===== src/rtl/tally_display_core_pkg.sv =====
// rtl/tally_display_core_pkg.sv - seven-segment codes and count limits for tally_display_core
//   seg_code(d): active-low {dp,g,f,e,d,c,b,a} pattern for decimal digit d, blank otherwise
package tally_display_core_pkg;

    localparam int DEFAULT_SUM_LIMIT = 100;
    localparam int TARGET_MAX        = 30;

    localparam logic [7:0] SEG_0     = 8'hC0;
    localparam logic [7:0] SEG_1     = 8'hF9;
    localparam logic [7:0] SEG_2     = 8'hA4;
    localparam logic [7:0] SEG_3     = 8'hB0;
    localparam logic [7:0] SEG_4     = 8'h99;
    localparam logic [7:0] SEG_5     = 8'h92;
    localparam logic [7:0] SEG_6     = 8'h82;
    localparam logic [7:0] SEG_7     = 8'hF8;
    localparam logic [7:0] SEG_8     = 8'h80;
    localparam logic [7:0] SEG_9     = 8'h90;
    localparam logic [7:0] SEG_BLANK = 8'hFF;
    localparam logic [7:0] SEG_F     = 8'h8E;

    function automatic logic [7:0] seg_code(input logic [9:0] d);
        logic [7:0] code;
        case (d)
            10'd0:   code = SEG_0;
            10'd1:   code = SEG_1;
            10'd2:   code = SEG_2;
            10'd3:   code = SEG_3;
            10'd4:   code = SEG_4;
            10'd5:   code = SEG_5;
            10'd6:   code = SEG_6;
            10'd7:   code = SEG_7;
            10'd8:   code = SEG_8;
            10'd9:   code = SEG_9;
            default: code = SEG_BLANK;
        endcase
        return code;
    endfunction

endpackage


===== src/rtl/tally_display_core_tick_divider.sv =====
// rtl/tally_display_core_tick_divider.sv - free-running divider emitting a one-clock tick every DIV clocks
//   clk  : system clock
//   rst  : synchronous active-high reset, counter to 0
//   tick : high for one clock while the counter sits at DIV-1
module tick_divider #(
    parameter int DIV = 2
) (
    input  logic clk,
    input  logic rst,
    output logic tick
);

    localparam int W = (DIV > 2) ? $clog2(DIV) : 1;

    logic [W-1:0] cnt;

    assign tick = (cnt == W'(DIV - 1));

    always_ff @(posedge clk) begin
        if (rst) begin
            cnt <= '0;
        end else if (tick) begin
            cnt <= '0;
        end else begin
            cnt <= cnt + W'(1);
        end
    end

endmodule


===== src/rtl/tally_display_core.sv =====
// rtl/tally_display_core.sv - fill/total counter and 8-digit seven-segment scanner for the bottle filler
//   clk, rst          : system clock, synchronous active-high reset
//   run, enable       : counting requested / permitted; counting only while both are high
//   target            : pills per bottle, legal 1..30
//   full              : shows F on the leftmost digit
//   now_num, sum_num  : pills in current bottle, saturating grand total
//   flag              : bottles completed in this run, saturating at 63
//   an, seg           : active-low one-hot digit enable and {dp,g,f,e,d,c,b,a} segments
module tally_display_core
    import tally_display_core_pkg::*;
#(
    parameter int COUNT_DIV = 100_000_000,
    parameter int SCAN_DIV  = 150_000,
    parameter int SUM_LIMIT = DEFAULT_SUM_LIMIT
) (
    input  logic       clk,
    input  logic       rst,
    input  logic       run,
    input  logic       enable,
    input  logic [5:0] target,
    input  logic       full,
    output logic [5:0] now_num,
    output logic [9:0] sum_num,
    output logic [5:0] flag,
    output logic [7:0] an,
    output logic [7:0] seg
);

    logic       count_tick;
    logic       scan_tick;
    logic [2:0] idx;
    logic       target_ok;
    logic       sum_sat;

    tick_divider #(.DIV(COUNT_DIV)) u_count_div (
        .clk  (clk),
        .rst  (rst),
        .tick (count_tick)
    );

    tick_divider #(.DIV(SCAN_DIV)) u_scan_div (
        .clk  (clk),
        .rst  (rst),
        .tick (scan_tick)
    );

    always_ff @(posedge clk) begin
        if (rst) begin
            idx <= '0;
        end else if (scan_tick) begin
            idx <= idx + 3'd1;
        end
    end

    assign target_ok = (target != 6'd0) && (target <= 6'(TARGET_MAX));
    assign sum_sat   = (sum_num == 10'(SUM_LIMIT));

    // Dropping run/enable clears the bottle even on a tick edge; the total survives.
    always_ff @(posedge clk) begin
        if (rst) begin
            now_num <= '0;
            sum_num <= '0;
            flag    <= '0;
        end else if (!(run && enable)) begin
            now_num <= '0;
            flag    <= '0;
        end else if (count_tick && target_ok && !sum_sat) begin
            sum_num <= sum_num + 10'd1;
            if (now_num + 6'd1 == target) begin
                now_num <= '0;
                if (flag != 6'd63) begin
                    flag <= flag + 6'd1;
                end
            end else begin
                now_num <= now_num + 6'd1;
            end
        end
    end

    always_comb begin
        an  = ~(8'd1 << idx);
        seg = SEG_BLANK;
        case (idx)
            3'd0:    seg = seg_code(10'(now_num % 6'd10));
            3'd1:    seg = seg_code(10'(now_num / 6'd10));
            3'd4:    seg = seg_code(sum_num % 10'd10);
            3'd5:    seg = seg_code((sum_num / 10'd10) % 10'd10);
            3'd6:    seg = seg_code(sum_num / 10'd100);
            3'd7:    seg = full ? SEG_F : SEG_BLANK;
            default: seg = SEG_BLANK;
        endcase
    end

endmodule


===== config.mk =====
export PLATFORM = asap7
export DESIGN_NAME = tally_display_core
export DESIGN_NICKNAME = d
export VERILOG_FILES = /design/src/rtl/tally_display_core_pkg.sv /design/src/rtl/tally_display_core_tick_divider.sv /design/src/rtl/tally_display_core.sv
export SDC_FILE = /design/constraint.sdc
export NUM_CORES = 1
export LEC_CHECK = 0
export ABC_AREA = 0
export BUFFER_PORTS_ARGS = -buffer_cell BUFx2_ASAP7_75t_R
export CORE_ASPECT_RATIO = 0.8
export CORE_MARGIN = 1
export CORE_UTILIZATION = 35
export CORNER = BC
export DETAILED_ROUTE_END_ITERATION = 10
export SLEW_MARGIN = 30
export SYNTH_ARGS = -nofsm -noshare
export SYNTH_HDL_FRONTEND = slang
export SYNTH_SLANG_ARGS = --single-unit

===== constraint.sdc =====
# times in ps, capacitances in fF
create_clock -name clk -period 380 [get_ports clk]
set_input_delay 38 -clock clk [delete_from_list [all_inputs] [get_ports clk]]
set_output_delay 38 -clock clk [all_outputs]
set_load 3 [all_outputs]

==> results.yml, run 1 <==
grt:
  grt_pass1_vias: 5950
  grt_pass1_wl_um: 2780
  grt_overflow: 0
  grtUsageTotal_pct: 6.82
  grt_max_degree: 27
pwr:
  leakage_uw: 0.0757
  power_uw: 535
  pwr_density_cell_nw_per_um2: 5520
  p_clk_share_pct: 43.8
  vdd_drop_max_v: 0.00192
  p_sw_share_pct: 23.0
  switching_power_uw: 123
  internal_power_uw: 412
  combPwrFrac_pct: 3.7
  seq_power_share_pct: 52.5
critical_path:
  cp_slowest_stage_delay_ps: 52
  timing.rr.end: "u_count_div.cnt[26]"
  crit_type: "register to output pin"
  worstRegToRegCells: 11
  worstPathArrival_ps: 390
  r2r_slack_ps: 19
  endpoint_kind: "output pin"
  crit_chain: "INVx2 -> BUFx6f -> AND2x2 -> OR4x1 -> AO33x2 -> AO32x2 -> AND3x4 -> OA211x2 -> OR2x2 -> OR4x1 -> AND4x1 -> OR4x1 -> BUFx3"
  crit_slowest_cell: "DFFHQNx2"
  crit_fanout: 8
  worst_r2r_startpoint: "u_count_div.cnt[2]"
  cp_common_cell: "OR4x1"
  worstPathRequired_ps: 342
  startpoint_type: "register"
die:
  rows: 51
  die_width_um: 19.4
  coreArea_um2: 239
  die-area_um2: 308
  start_util_pct: 35.4
  num_io_pins: 49
  die-height_um: 15.9
drt:
  wirelength_um: 1740
  drt_pass1_iterations: 3
  wire_per_inst_um: 1.89
  post_drt_via_cell_ratio: 7.54
  vias: 6950
  first_iter_violations: 164
  drcViolationCount: 0
  ant_nets: 0
place:
  placed_area_um2: 93.5
  dp_slack_ps: 1.06
  place.gp.congestion: 0.561
  portBuffers: 47
  place_hpwl_um: 1340
cells_and_area:
  area_growth_pct: 14.8
  final_core_util_pct: 40.6
  drive_above_1_share_pct: 38.0
  final_common_cell: "AND3x1"
  n_antenna_cell: 0
  layout_common_cells: "85 x AND3x1, 69 x DFFHQNx1, 64 x BUFx3"
  fin_area_um2: 96.9
  fin_nets: 826
clock_network:
  cts_made_buffers: 9
  clk_pin_slew_ps: 19
  clockBufferDepth: 2
  cts_tree: "built"
  cts.sinks: 70
  cts-root-buf: "BUFx4"
  cts-htree-levels: 3
  insertion_delay_ps: 48
outcome:
  outcome: "finished, violations left"
  violations: "negative setup slack"
synth:
  syn_inst: 733
  yosysSeqAreaShare_pct: 24.2
  synth_flop_cell: "DFFHQNx1"
  synth-seq-cells: 70
  synth_cell_types: 42
  ys_warn_count: 1
  syn_area_um2: 84.4
  synth.net_count: 744
  synth.avg_cell_area_um2: 0.115
  synthArstFlopShare_pct: 0
sta:
  tightest_slew_ps: 102
  finalCritPeriodShare_pct: 113
  clock.fmax_ghz: 2.33
  slew-limit-headroom_pct: 68.2
  timing.final.hold_violations: 0
  drv_slew: 0
  rsz0062_at_grt: "yes"
  finalSetupViolCount: 7
  fin_crit_ps: 428
  hold_slack_ps: 2.63
  final.setup.worst_slack_ps: -48.3
  finClkSkew_ps: 3.29
min_path:
  hold_path_startpoint: "rst"
  holdPathStages: 2
  hp-class: "primary input to register"
  min_to: "idx[2]"
job:
  drv_cap: 0
## power by group through the flow
stage | Clock, uW | Combinational (uW) | Sequential (uW)
CTS | 239 | 19.9 | 281
global placement | 0 | 19.9 | 291
global route | 247 | 20.8 | 280
detailed placement | 0 | 19.9 | 291
finish | 234 | 19.9 | 281
floorplan | 0 | 14.4 | 292
## worst max path at each step
stage	start	to	slack, ps	depth (start not counted)
global placement	sum_num[6]	seg[3]	2	13
global route	sum_num[6]	seg[3]	-59	15
finish	sum_num[6]	seg[3]	-48	13
detailed placement	sum_num[8]	seg[3]	1	12
CTS	sum_num[6]	seg[3]	-47	13
floorplan	sum_num[6]	seg[0]	0.2	12
## layer usage
metal,up-vias,global-route usage [%],wire length [um]
M1,2803,-,-
M2,3762,17.2,761
M3,342,12.5,794
M4,43,2.24,149
M5,0,1.30,37
M6,0,0,0
M7,-,0,0
## area by class of cell
class,count,area [um2]
fill,1168,142
tie,1,0.0437
multi-input combinational,556,58.2
inverter,57,2.58
sequential,70,20.4
timing repair buffer,120,10.6
clock inverter,4,0.408
tap,102,2.97
clock buffer,12,1.71
## worst max-delay path: cells and delay by family (launching register included)
family / cells / cell delay, ps
compound gates: 3 / 95
simple gates: 7 / 151
buf+inv: 3 / 42
flops: 1 / 52
## cell usage after synthesis (2+ instances only)
master / n / area share (%)
OA31x2: 6 / 1.6
OR2x2: 23 / 2.4
AOI21x1: 10 / 1.4
DFFHQNx1: 70 / 24
NAND3x1: 3 / 0.57
AND2x2: 42 / 4.4
AO32x1: 8 / 1.1
OA21x2: 29 / 3.5
AOI221x1: 3 / 0.73
AND4x1: 18 / 2.2
MAJx2: 2 / 0.31
AOI211x1: 2 / 0.41
BUFx3: 3 / 0.31
AO211x2: 3 / 0.83
AND3x1: 88 / 9.1
OA211x2: 18 / 2.5
AND5x1: 7 / 0.97
BUFx2: 46 / 4.0
INVx1: 54 / 2.8
AO21x1: 37 / 3.8
OR5x1: 11 / 1.5
INVx2: 3 / 0.21
OR3x1: 60 / 6.2
XNOR2x2: 18 / 3.4
AOI22x1: 2 / 0.35
AO22x1: 2 / 0.31
OAI21x1: 23 / 3.2
AO221x1: 14 / 2.4
NOR2x1: 26 / 2.7
XOR2x2: 13 / 2.5
NAND2x1: 55 / 5.7
OR4x1: 24 / 2.9
## per-stage QoR
step	TNS, ps	std cells
floorplan	0	733
global placement	0	899
detailed placement	0	899
CTS	-305	921
global route	-392	922
finish	-313	922
## registers in the layout, indices dropped and copies added, names as in the netlist
signal / count
flag: 6
idx: 3
now_num: 6
sum_num: 10
u_count_div.cnt: 27
u_scan_div.cnt: 18
## timing repair
| action | 4_1_cts | 5_1_grt |
|---|---|---|
| gates cloned | 1 | 0 |
| pin swaps | 7 | 4 |
| setup buffers | 5 | 1 |
| endpoints found under the setup margin | 7 | 7 |
| gates resized for setup | 19 | 5 |
| hold buffers | 0 | 0 |
## cells by family (layout without fill, tap and decap cells)
| family | after synthesis | after routing | share of synthesized area [%] |
|---|---|---|---|
| and+or+nand+nor | 362 | 362 | 39.4 |
| AOI/OAI and AO/OA | 161 | 161 | 22.9 |
| buffers and inverters | 106 | 193 | 7.29 |
| DFF | 70 | 70 | 24.2 |
| xor gates and xnor gates | 31 | 31 | 5.89 |
| adders and majority gates | 2 | 2 | 0.311 |
| other | 1 | 1 | 0.0518 |
Note: power is estimated with default switching activity, not from simulation.
==> run 2: changes to the inputs <==
--- a/config.mk
+++ b/config.mk
@@ -9,9 +9,10 @@
 export BUFFER_PORTS_ARGS = -buffer_cell BUFx2_ASAP7_75t_R
 export CORE_ASPECT_RATIO = 0.8
 export CORE_MARGIN = 1
-export CORE_UTILIZATION = 35
+export CORE_UTILIZATION = 50
 export CORNER = BC
 export DETAILED_ROUTE_END_ITERATION = 10
+export PLACE_DENSITY = 0.73
 export SLEW_MARGIN = 30
 export SYNTH_ARGS = -nofsm -noshare
 export SYNTH_HDL_FRONTEND = slang
==> results.yml, run 2 (synthesized netlist as in run 1, its figures left out) <==
clock_network:
  cts-htree-levels: 3
  cts_made_buffers: 9
  insertion_delay_ps: 47
  clk_pin_slew_ps: 16
  cts-root-buf: "BUFx4"
  cts_tree: "built"
  cts.sinks: 70
  clockBufferDepth: 2
die:
  rows: 42
  num_io_pins: 49
  die-area_um2: 225
  die_width_um: 16.5
  die-height_um: 13.6
  start_util_pct: 51.5
  coreArea_um2: 164
critical_path:
  worstRegToRegCells: 11
  worstPathRequired_ps: 342
  critPathTopFamily: "compound AO/OA/AOI/OAI gates"
  worstPathArrival_ps: 396
  crit_buf_inv: 5
  cp_slowest_stage_delay_ps: 49
  crit_type: "register to output pin"
  setup.worst_path.end: "seg[5]"
  crit_slowest_cell: "DFFHQNx1"
  endpoint_kind: "output pin"
  startpoint_type: "register"
  crit_fanout: 8
  critPathLaunch: "sum_num[9]"
  cp_common_cell: "BUFx6f"
  timing.rr.end: "u_count_div.cnt[26]"
  crit_cells: 14
  r2r_slack_ps: 22
  worst_r2r_startpoint: "u_count_div.cnt[2]"
  crit_chain: "BUFx6f -> BUFx6f -> OR3x1 -> AOI21x1 -> OAI22x1 -> AO32x2 -> BUFx6f -> BUFx6f -> AO211x2 -> AO21x1 -> OA211x2 -> OA211x2 -> OR4x1 -> BUFx3"
cells_and_area:
  layout_common_cells: "86 x AND3x1, 82 x BUFx3, 67 x DFFHQNx1"
  drive_above_1_share_pct: 40.1
  top_register: "u_count_div.cnt"
  largest_reg_flops: 27
  final_common_cell: "AND3x1"
  fin_nets: 848
  seqCellArea_um2: 20.5
  largestRegisters: "u_count_div.cnt x27, u_scan_div.cnt x18, sum_num x10"
  fillers: 845
  multi_input_area_um2: 58.6
  area_growth_pct: 16.4
  n_antenna_cell: 0
  fin_area_um2: 98.3
  finalNonFillerCells: 924
sta:
  rsz0062_at_grt: "yes"
  finClkSkew_ps: 3.42
  fin_crit_ps: 434
  timing.final.hold_violations: 0
  final.setup.worst_slack_ps: -54.0
  clock.fmax_ghz: 2.30
  slew-limit-headroom_pct: 69.8
  tightest_slew_ps: 96.5
  finalCritPeriodShare_pct: 114
  finalSetupViolCount: 7
  drv_slew: 0
grt:
  grt_max_degree: 22
  grtUsageTotal_pct: 9.76
  grt_pass1_vias: 6538
  grt_pass1_wl_um: 2950
  grt_overflow: 0
outcome:
  violations: "negative setup slack"
  outcome: "finished, violations left"
drt:
  drcViolationCount: 0
  wirelength_um: 1800
  post_drt_via_cell_ratio: 7.82
  vias: 7230
  wire_per_inst_um: 1.94
  first_iter_violations: 202
  ant_nets: 0
  drt_pass1_iterations: 4
pwr:
  leakage_uw: 0.0790
  vdd_drop_max_v: 0.00203
  pwr_density_cell_nw_per_um2: 4910
place:
  placed_area_um2: 93.9
  placed_cells: 893
  place.gp.congestion: 0.564
  portBuffers: 47
  place_hpwl_um: 1360
job:
  drv_cap: 0
min_path:
  hp-class: "primary input to register"
## run 2: where the power goes
group / internal, uW / switching [uW]
clock: 82.3 / 98.6
combinational: 9.36 / 10.4
sequential: 279 / 2.08
## run 2: how the worst min path moves through the flow
| stage | startpoint | endpoint | slack, ps | cells after the start |
|---|---|---|---|---|
| finish | rst | idx[2] | 5 | 2 |
| CTS | rst | idx[2] | 4 | 2 |
| global placement | flag[5] | flag[5] | 39 | 1 |
| floorplan | rst | idx[2] | 33 | 1 |
| global route | rst | idx[2] | 5 | 2 |
| detailed placement | flag[5] | flag[5] | 40 | 1 |
## run 2: routing by layer
metal	vias to the layer above	track usage, %	routed length, um
M1	2845	-	-
M2	3882	23.1	677
M3	456	20.0	889
M4	47	2.41	191
M5	0	1.64	37
M6	0	0	0
M7	-	0	0
## run 2: per-stage QoR
stage / util, % / setup TNS (ps) / total power (uW) / setup slack, ps / hold slack, ps
global route: 59.9 / -397 / 491 / -61.8 / 4.95
detailed placement: 57.2 / -26.1 / 311 / -7.26 / 40.1
finish: 59.9 / -331 / 482 / -54.0 / 5.36
global placement: 57.2 / -5.26 / 311 / -2.16 / 38.9
floorplan: - / 0 / 306 / 0.235 / 33.3
CTS: 59.8 / -314 / 483 / -48.3 / 4.39
## run 2: final cells by class
class                   count  share of cell area [%]
repair buffers            142                    12.9
multi-input cells         556                    59.6
clock buffers              11                    1.25
clock inverters             3                   0.252
well taps                  84                    2.49
tie cells                   1                  0.0445
inverters                  57                    2.67
flip-flops and latches     70                    20.8
## run 2: worst reg2reg max path: stages (launching register included)
cell      delay (ps)
DFFHQNx1          45
OR5x1             38
OR5x1             40
OR2x2             26
OR4x2             34
OR3x1             29
OR2x2             24
OR3x2             30
OR2x6             23
OR3x1             24
XOR2x2            26
AND2x4            13
## run 2: repair_timing
item / in CTS / in global routing
pin swaps: 29 / 5
setup buffers: 14 / 0
endpoints found under the setup margin: 7 / 7
resized for setup: 38 / 2
hold buffers: 0 / 0
cloned: 3 / 0
